[config.mk]
export PLATFORM = asap7
export DESIGN_NAME = instruction_memory_loader
export DESIGN_NICKNAME = d
export VERILOG_FILES = /design/src/rtl/instruction_memory_loader.sv
export SDC_FILE = /design/constraint.sdc
export NUM_CORES = 1
export LEC_CHECK = 0
export BUFFER_PORTS_ARGS = -buffer_cell BUFx2_ASAP7_75t_R
export CORE_MARGIN = 1
export CORE_UTILIZATION = 45
export CORNER = WC
export DETAILED_ROUTE_END_ITERATION = 6
export GPL_TIMING_DRIVEN = 0
export SETUP_SLACK_MARGIN = 5.0
export SYNTH_ARGS = -nofsm -noshare
export SYNTH_HDL_FRONTEND = slang
export SYNTH_SLANG_ARGS = --single-unit
export TNS_END_PERCENT = 5
[constraint.sdc]
# times in ps, capacitances in fF
create_clock -name clk -period 510 [get_ports clk]
set_input_delay 0 -clock clk [delete_from_list [all_inputs] [get_ports clk]]
set_output_delay 0 -clock clk [all_outputs]
set_load 1 [all_outputs]
[src/rtl/instruction_memory_loader.sv]
// -----------------------------------------------------------------------------
// instruction_memory_loader
//
// Loadable instruction memory for the MIPS CPU. After reset a program image is
// streamed in through a valid/ready load port. The CPU is stalled (cpu_hold)
// until a complete image is resident. Fetches are registered with one cycle of
// latency and carry a valid flag. Addresses beyond the loaded program read as
// NOP_WORD.
//
// Optional feature macro: IMEM_CHECKSUM_EN
//   When defined, the XOR of all loaded words is compared with load_checksum.
//   A mismatch sets the sticky load_error flag and returns to HOLD. When the
//   macro is undefined, load_checksum is ignored and load_error is tied low.
//
// Ports:
//   clk           rising-edge clock
//   rst           asynchronous active-high reset
//   load_start    one-cycle pulse that begins a load (ignored while loading)
//   load_len      word count, sampled on load_start, clamped to DEPTH
//   load_checksum expected XOR of the image, sampled on load_start
//   load_valid    load_data is valid
//   load_data     next instruction word
//   load_ready    block accepts load_data this cycle
//   load_error    sticky checksum-mismatch flag
//   cpu_hold      CPU must stall while high
//   fetch_en      fetch request
//   fetch_addr    fetch word address
//   fetch_data    registered instruction word
//   fetch_valid   fetch_data is valid
// -----------------------------------------------------------------------------
module instruction_memory_loader #(
    parameter int                    ADDR_WIDTH = 3,
    parameter int                    DATA_WIDTH = 32,
    parameter logic [DATA_WIDTH-1:0] NOP_WORD   = '0
) (
    input  logic                  clk,
    input  logic                  rst,
    input  logic                  load_start,
    input  logic [ADDR_WIDTH:0]   load_len,
    input  logic [DATA_WIDTH-1:0] load_checksum,
    input  logic                  load_valid,
    input  logic [DATA_WIDTH-1:0] load_data,
    output logic                  load_ready,
    output logic                  load_error,
    output logic                  cpu_hold,
    input  logic                  fetch_en,
    input  logic [ADDR_WIDTH-1:0] fetch_addr,
    output logic [DATA_WIDTH-1:0] fetch_data,
    output logic                  fetch_valid
);

    localparam int            DEPTH    = 2 ** ADDR_WIDTH;
    localparam int            LW       = ADDR_WIDTH + 1;
    localparam logic [LW-1:0] DEPTH_LW = LW'(DEPTH);

    typedef enum logic [1:0] {
        HOLD = 2'd0,
        LOAD = 2'd1,
        RUN  = 2'd2
    } state_t;

    state_t                state_reg;
    logic [LW-1:0]         len_reg;
    logic [LW-1:0]         ptr_reg;
    logic [LW-1:0]         program_len_reg;
    logic                  load_ready_reg;
    logic                  cpu_hold_reg;
    logic                  fetch_valid_reg;
    logic [DATA_WIDTH-1:0] fetch_data_reg;

    // Program storage; deliberately not reset. program_len_reg gating ensures
    // that stale or uninitialised contents are never returned.
    logic [DATA_WIDTH-1:0] mem [DEPTH];

    logic          accept;
    logic          last_word;
    logic          start_ok;
    logic          chk_fail;
    logic [LW-1:0] len_clamped;

    // load_ready_reg is high exactly while in LOAD, so it doubles as the
    // accept qualifier.
    assign accept      = load_ready_reg && load_valid;
    assign last_word   = accept && (ptr_reg == (len_reg - LW'(1)));
    assign start_ok    = load_start && (load_len != '0) && (state_reg != LOAD);
    assign len_clamped = (load_len > DEPTH_LW) ? DEPTH_LW : load_len;

`ifdef IMEM_CHECKSUM_EN
    logic [DATA_WIDTH-1:0] xor_reg;
    logic [DATA_WIDTH-1:0] chk_reg;
    logic [DATA_WIDTH-1:0] xor_next;
    logic                  load_error_reg;

    // Checksum including the word being accepted this cycle, so the final
    // comparison is available in the same cycle as the last accept.
    assign xor_next = xor_reg ^ load_data;
    assign chk_fail = (xor_next != chk_reg);

    always_ff @(posedge clk or posedge rst) begin
        if (rst) begin
            xor_reg        <= '0;
            chk_reg        <= '0;
            load_error_reg <= 1'b0;
        end else if (start_ok) begin
            xor_reg        <= '0;
            chk_reg        <= load_checksum;
            load_error_reg <= 1'b0;
        end else if (accept) begin
            xor_reg <= xor_next;
            if (last_word && chk_fail) begin
                load_error_reg <= 1'b1;
            end
        end
    end

    assign load_error = load_error_reg;
`else
    assign chk_fail = 1'b0;
    // load_checksum has no function in this build; folding it into a
    // constant-zero AND keeps the port formally used.
    assign load_error = &{1'b0, load_checksum};
`endif

    // Memory write port.
    always_ff @(posedge clk) begin
        if (accept) begin
            mem[ptr_reg[ADDR_WIDTH-1:0]] <= load_data;
        end
    end

    // Control FSM and registered outputs, including the fetch read port.
    always_ff @(posedge clk or posedge rst) begin
        if (rst) begin
            state_reg       <= HOLD;
            len_reg         <= '0;
            ptr_reg         <= '0;
            program_len_reg <= '0;
            load_ready_reg  <= 1'b0;
            cpu_hold_reg    <= 1'b1;
            fetch_valid_reg <= 1'b0;
            fetch_data_reg  <= NOP_WORD;
        end else begin
            if ((state_reg == RUN) && fetch_en) begin
                fetch_valid_reg <= 1'b1;
                fetch_data_reg  <= ({1'b0, fetch_addr} < program_len_reg)
                                   ? mem[fetch_addr] : NOP_WORD;
            end else begin
                fetch_valid_reg <= 1'b0;
                fetch_data_reg  <= NOP_WORD;
            end

            case (state_reg)
                HOLD, RUN: begin
                    if (start_ok) begin
                        state_reg       <= LOAD;
                        ptr_reg         <= '0;
                        len_reg         <= len_clamped;
                        // Drop the old image immediately so nothing stale is
                        // served while the new one arrives.
                        program_len_reg <= '0;
                        load_ready_reg  <= 1'b1;
                        cpu_hold_reg    <= 1'b1;
                    end
                end
                LOAD: begin
                    if (accept) begin
                        ptr_reg <= ptr_reg + LW'(1);
                    end
                    if (last_word) begin
                        load_ready_reg <= 1'b0;
                        if (chk_fail) begin
                            state_reg <= HOLD;
                        end else begin
                            state_reg       <= RUN;
                            cpu_hold_reg    <= 1'b0;
                            program_len_reg <= len_reg;
                        end
                    end
                end
                default: begin
                    state_reg      <= HOLD;
                    load_ready_reg <= 1'b0;
                    cpu_hold_reg   <= 1'b1;
                end
            endcase
        end
    end

    assign load_ready  = load_ready_reg;
    assign cpu_hold    = cpu_hold_reg;
    assign fetch_valid = fetch_valid_reg;
    assign fetch_data  = fetch_data_reg;

endmodule

==> results of run 1 <==
==> cells by family (layout without fill, tap and decap cells) <==
family / count (synthesis) / in the layout / share of synthesized area
XOR/XNOR: 4 / 4 / 0.00344
buffers and inverters: 297 / 649 / 0.0931
AO/OA/AOI/OAI: 405 / 405 / 0.198
flip-flops: 304 / 304 / 0.466
adder cells (fa/ha/maj): 1 / 1 / 0.000659
AND/OR/NAND/NOR: 528 / 528 / 0.238
other: 2 / 49 / 0.000439
==> what timing repair did <==
| item | 4_1_cts | 5_1_grt |
|---|---|---|
| endpoints found under the hold margin | 352 | 2 |
| gates resized for setup | 0 | 0 |
| hold buffers | 203 | 2 |
==> worst max path at each step <==
stage | start | to | cells after the start
finish | ptr_reg[1] | mem[1][4] | 7
global route | state_reg[0] | mem[4][17] | 8
CTS | state_reg[0] | mem[4][16] | 8
detailed placement | len_reg[0] | cpu_hold | 6
global placement | rst | cpu_hold | 2
floorplan | len_reg[0] | cpu_hold | 6
==> cells in the mapped netlist, types with 13 or more instances <==
library cell / n
BUFx6f: 13
BUFx2: 70
DFFHQNx1: 256
AO21x1: 263
INVx1: 176
AND3x1: 45
OR3x1: 66
OA211x2: 130
NOR2x1: 228
AND4x1: 34
NAND2x1: 132
BUFx3: 25
DFFASRHQNx1: 48
==> power by group <==
group          leakage, nW  internal, mW  switching [mW]
registers              881          1.00           0.178
logic                 1580         0.520           0.381
clock network          160         0.248           0.196
==> cell type report <==
class                      instances  area (µm²)
buffer                           120        10.7
sequential                       304        92.8
clock buffer                      68        9.01
clock inverter                     1       0.117
tie                               49        2.14
inverter                         177        7.84
timing repair buffer             283        21.1
tap                              154        4.49
fill                            2411         201
multi-input combinational        938        87.7
==> tightest hold or removal path, stage by stage <==
cell,delay (ps)
BUFx2,23
BUFx2,26
BUFx2,26
BUFx2,26
BUFx2,38
AO21x1,36
==> layer usage <==
metal / part of all wire / global-route usage / up-vias
M7: 0 / 0 / -
M6: 0.00040 / 0.000466 / 0
M5: 0.025 / 0.0248 / 4
M4: 0.079 / 0.0255 / 127
M3: 0.48 / 0.230 / 777
M2: 0.42 / 0.275 / 8319
M1: - / - / 5776
==> per-stage QoR <==
stage               setup WS, ps  power [mW]  instances  hold slack (ps)
finish                      65.4        2.53       2094             8.52
global route                52.2        2.62       2094            0.379
CTS                         68.8        2.53       2092             1.84
detailed placement          84.4        2.03       1820             13.4
global placement            25.0        2.03       1818             34.2
floorplan                    103        1.93       1588             5.98
==> qor.yml, run 1 <==
route.layer.m2.wl_um: 2100
initial_core_util: 0.456
cp-end-kind: "flip-flop"
worstRegToRegCells: 7
cp_slowest_cell: "DFFASRHQNx1"
path_delay_family: "simple AND/OR/NAND/NOR gates"
dr_wl_m4_um: 397
drive_gt1_frac: 0.324
synthFlopType: "DFFHQNx1"
netlist-cell-type-count: 36
clk_pin_slew_ps: 22
min_from: "load_data[16]"
drt_iter0_markers: 256
clockBufferDepth: 3
io_buffers: 76
cp_cell_sequence: "AND3x1, AND2x2, BUFx6f, BUFx4f, NOR2x1, AO21x1, BUFx2"
core-area_um2: 437
first_global_vias: 13600
power_density_mw_per_mm2: 10700
fmax_mhz: 2250
holdPathStages: 6
track_usage: 0.114
cellLeakagePower_nw: 2620
final_area_um2: 236
rr_startpoint: "ptr_reg[1]"
synth_top_cell_by_area: "DFFHQNx1"
relSlewSlack: 0.602
cp.arrival_ps: 585
status: "complete, no violations"
gr-total-overflow: 0
die_y_um: 23.0
synth_top_area_share: 0.375
numCtsBuffers: 40
htreeDepth: 2
slew_violations: 0
rsz0062_at_grt: "false"
postRouteAntennaNets: 0
largest_reg_flops: 256
worstReg2RegEnd: "mem[1][4]"
finalCriticalPeriod_ps: 445
routed_wl_um: 5040
grt_max_degree: 25
async_reset_ff_frac: 0.158
mostFrequentLayoutCells: "372 x BUFx2, 263 x AO21x1, 256 x DFFHQNx1"
synth-seq-area-share: 0.466
slowest_delay_ps: 122
finalHoldViolations: 0
io_pins: 112
post-cts-setup-buffers: 0
grt_pass1_wl_um: 7540
tritoncts: "built"
ir_worst_vdd_mv: 2.83
worstPathRequired_ps: 650
die-width_um: 23.0
finClkSkew_ps: 11.2
row_count: 77
die_area_um2: 531
syn_to_final_growth_pct: 18.5
vias: 15000
critPathBufInv: 3
maxCapViolCount: 0
routabilityCongestion: 0.562
wl_per_cell_um: 2.41
tns_ps: 0
cts_sinks: 304
setup_viol: 0
m3WireLength_um: 2420
final_common_cell: "BUFx2"
fin_util: 0.540
start_kind: "flip-flop"
ys_warn_count: 1
drc: 0
criticalPathCategory: "flip-flop to flip-flop"
clock-root-buffer: "BUFx4"
nets: 1989
worst_pin_slew_ps: 127
dp_hpwl_um: 3190
r2r_slack_ps: 65
firstDrtPassIters: 4
cp_max_fo: 10
synth_cells: 1541
synth.avg_cell_area_um2: 0.129
period_share: 0.872
routed_via_density: 7.16
holdPathEnd: "mem[3][16]"
antennaDiodeCount: 0
syn-cell-area_um2: 199
dpl_cell_area_um2: 212
clock_latency_ps: 147
hp-class: "input port to flip-flop"
ys_ff_latch: 304
ys_top_cells_by_area: "DFFHQNx1 37%, AO21x1 12%, NOR2x1 10%"
Power figures use the tool's default switching activity.
==> run 2: changes to the inputs <==
--- a/config.mk
+++ b/config.mk
@@ -5,6 +5,7 @@
 export SDC_FILE = /design/constraint.sdc
 export NUM_CORES = 1
 export LEC_CHECK = 0
+export ABC_AREA = 1
 export BUFFER_PORTS_ARGS = -buffer_cell BUFx2_ASAP7_75t_R
 export CORE_MARGIN = 1
 export CORE_UTILIZATION = 45
==> run 2 against run 1 <==
  * Area after synthesis down 4.0%
  * Flip-flop and latch count is the same
  * Total power down 3.4%
  * Die area shrank 3.7%
  * Sequential share of layout area increased by 1.3 points
  * Final area shrank 3.1%
  * First-iteration DRC count rose by 4.7%
  * Combinational power down 9.0%
  * Global-route usage shrank 0.53 points
  * Largest cell class unchanged
  * Via count fell by 7.0%
  * Synthesized cell count is 7.9% lower
==> qor.yml, run 2 <==
synth_commonest_cells: "582 x AO21x1, 270 x NOR2x1, 256 x DFFHQNx1, 75 x BUFx2, 56 x INVx1"  # was 263 x AO21x1, 256 x DFFHQNx1, 228 x NOR2x1, 176 x INVx1, 132 x NAND2x1
drt_iter0_markers: 268  # was 256
rr_startpoint: "ptr_reg[1]"  # unchanged
first_global_vias: 13000  # was 13600
grtUsagem3: 0.223  # was 0.230
p_sw_frac: 0.290  # was 0.299
maxCapViolCount: 0  # unchanged
cts_sinks: 304  # unchanged
clock_latency_ps: 144  # was 147 ps
wl_per_cell_um: 2.33  # was 2.41 µm
clockBufferDepth: 3  # unchanged
fmax_mhz: 2120  # was 2250 MHz
worstRegToRegCells: 8  # was 7
status: "complete, no violations"  # unchanged
nets: 1879  # was 1989
worst_pin_slew_ps: 179  # was 127 ps
hp-class: "input port to flip-flop"  # unchanged
tritoncts: "built"  # unchanged
pwr-share-comb: 0.337  # was 0.357
p_clk_frac: 0.181  # was 0.176
ir_worst_vdd_mv: 3.20  # was 2.83 mV
pwr-share-seq: 0.482  # was 0.467
syn_to_final_growth_pct: 19.6  # was 18.5%
syn-cell-area_um2: 191  # was 199 µm²
synthFlopType: "DFFHQNx1"  # unchanged
grt_busiest_layer: "M2"  # unchanged
io_buffers: 78  # was 76
r2r_slack_ps: 37  # was 65 ps
finalCriticalPeriod_ps: 473  # was 445 ps
synth-seq-area-share: 0.486  # was 0.466
finalHoldViolations: 0  # unchanged
cp_max_fo: 10  # unchanged
use_m4: 0.0307  # was 0.0255
ys_top_cells_by_area: "DFFHQNx1 39%, AO21x1 27%, NOR2x1 12%"  # was DFFHQNx1 37%, AO21x1 12%, NOR2x1 10%
start_kind: "flip-flop"  # unchanged
vias: 14000  # was 15000
finClkSkew_ps: 10.5  # was 11.2 ps
synth.most_common_cell: "AO21x1"  # unchanged
die_area_um2: 511  # was 531 µm²
grt_pass1_wl_um: 6910  # was 7540 µm
gr-total-overflow: 0  # unchanged
worstReg2RegEnd: "mem[7][26]"  # was mem[1][4]
cp.arrival_ps: 595  # was 585 ps
core-area_um2: 422  # was 437 µm²
io_pins: 112  # unchanged
fill_cells: 2308  # was 2411
rsz0062_at_grt: "false"  # unchanged
die_y_um: 22.6  # was 23.0 µm
clock-root-buffer: "BUFx4"  # unchanged
tns_ps: 0  # unchanged
initial_core_util: 0.453  # was 0.456
period_share: 0.927  # was 0.872
criticalPathCategory: "flip-flop to flip-flop"  # unchanged
track_usage: 0.109  # was 0.114
cp-end-kind: "flip-flop"  # unchanged
htreeDepth: 2  # unchanged
synth_top_cell_by_area: "DFFHQNx1"  # unchanged
grt_max_degree: 27  # was 25
firstDrtPassIters: 3  # was 4
worstPathRequired_ps: 632  # was 650 ps
ys_ff_latch: 304  # unchanged
routed_via_density: 7.04  # was 7.16
holdPathEnd: "ptr_reg[2]"  # was mem[3][16]
antennaDiodeCount: 0  # unchanged
largest_reg_flops: 256  # unchanged
power_density_mw_per_mm2: 10700  # about the same
intPower_mw: 1.73  # was 1.77 mW
ys_warn_count: 1  # unchanged
synth_cells: 1420  # was 1541
async_reset_ff_frac: 0.158  # unchanged
dp_hpwl_um: 2940  # was 3190 µm
synth_top_area_share: 0.390  # was 0.375
mostFrequentLayoutCells: "582 x AO21x1, 385 x BUFx2, 270 x NOR2x1"  # was 372 x BUFx2, 263 x AO21x1, 256 x DFFHQNx1
relSlewSlack: 0.441  # was 0.602
netSwitchingPower_mw: 0.708  # was 0.756 mW
setup_viol: 0  # unchanged
m2_usage: 0.253  # was 0.275
slew_violations: 0  # unchanged
hold_slack_ps: 11.4  # was 8.52 ps
final_common_cell: "AO21x1"  # was BUFx2
numCtsBuffers: 38  # was 40
netlist-cell-type-count: 27  # was 36
clk_pin_slew_ps: 21  # was 22 ps
postRouteAntennaNets: 0  # unchanged
drc: 0  # unchanged
routabilityCongestion: 0.556  # was 0.562
min_from: "load_valid"  # was load_data[16]
routed_wl_um: 4620  # was 5040 µm
row_count: 76  # was 77
holdPathStages: 8  # was 6
cellLeakagePower_nw: 2560  # was 2620 nW
drive_gt1_frac: 0.268  # was 0.324
die-width_um: 22.6  # was 23.0 µm
post-cts-setup-buffers: 0  # unchanged
synth.avg_cell_area_um2: 0.135  # was 0.129 µm²
run 2: per-stage QoR:
stage	setup slack, ps	area [µm²]	std cells	util	power [mW]
6_report	37.4	229	1982	0.542	2.44
5_1_grt	17.4	229	1982	0.542	2.53
4_1_cts	42.1	228	1971	0.540	2.44
3_5_place_dp	66.0	204	1698	0.483	1.95
3_3_place_gp	50.8	203	1697	0.482	1.94
2_1_floorplan	98.4	193	1467	-	1.86
run 2: cell families after synthesis:
kind of cell    count (synthesis)  share of synthesized area
compound gates                635                      0.299
xor+xnor                        2                    0.00168
buf+inv                       168                     0.0678
flops                         304                      0.486
other cells                     2                   0.000457
simple gates                  309                      0.145
run 2: worst max path at each step:
stage | end | start | depth (start not counted) | slack [ps]
final | mem[7][26] | ptr_reg[1] | 8 | 37
after global routing | mem[7][26] | ptr_reg[1] | 8 | 17
after detailed placement | mem[7][22] | ptr_reg[1] | 7 | 66
after CTS | mem[7][22] | ptr_reg[1] | 8 | 42
after floorplan | program_len_reg[0] | len_reg[1] | 8 | 98
after global placement | cpu_hold | rst | 2 | 51
run 2: worst max-delay path: stages, from the launching register on:
cell and delay (ps):
DFFASRHQNx1 126, INVx1 56, NAND2x1 24, NOR2x1 31, AND2x2 40, BUFx6f 35, BUFx2 66, AO21x1 42
BUFx2 26
run 2: timing repair:
action | in CTS | in global routing
resized for setup | 0 | 0
endpoints found under the hold margin | 352 | 36
hold buffers | 206 | 11
run 2: layer usage:
metal | up-vias | wire length, µm
M1 | 5499 | -
M5 | 0 | 121
M3 | 635 | 2250
M6 | 0 | 0
M7 | - | 0
M2 | 7700 | 1890
M4 | 125 | 361
run 2: layout make-up:
| type | count | area [µm²] | area share |
|---|---|---|---|
| plain buffers | 110 | 10.4 | 0.0453 |
| clock buffers | 66 | 9.03 | 0.0395 |
| clock inverters | 1 | 0.0729 | 0.000319 |
| inverters | 58 | 2.62 | 0.0115 |
| multi-input cells | 946 | 85.3 | 0.373 |
| flip-flops and latches | 304 | 92.8 | 0.406 |
| well taps | 152 | 4.43 | 0.0194 |
| tie cells | 49 | 2.14 | 0.00937 |
| repair buffers | 296 | 21.8 | 0.0955 |
run 2: power groups by stage:
stage | Combinational, mW | Clock, mW | Sequential [mW]
floorplan | 0.682 | 0 | 1.18
global placement | 0.751 | 0 | 1.19
detailed placement | 0.757 | 0 | 1.19
CTS | 0.817 | 0.448 | 1.18
global route | 0.864 | 0.468 | 1.19
finish | 0.822 | 0.443 | 1.18
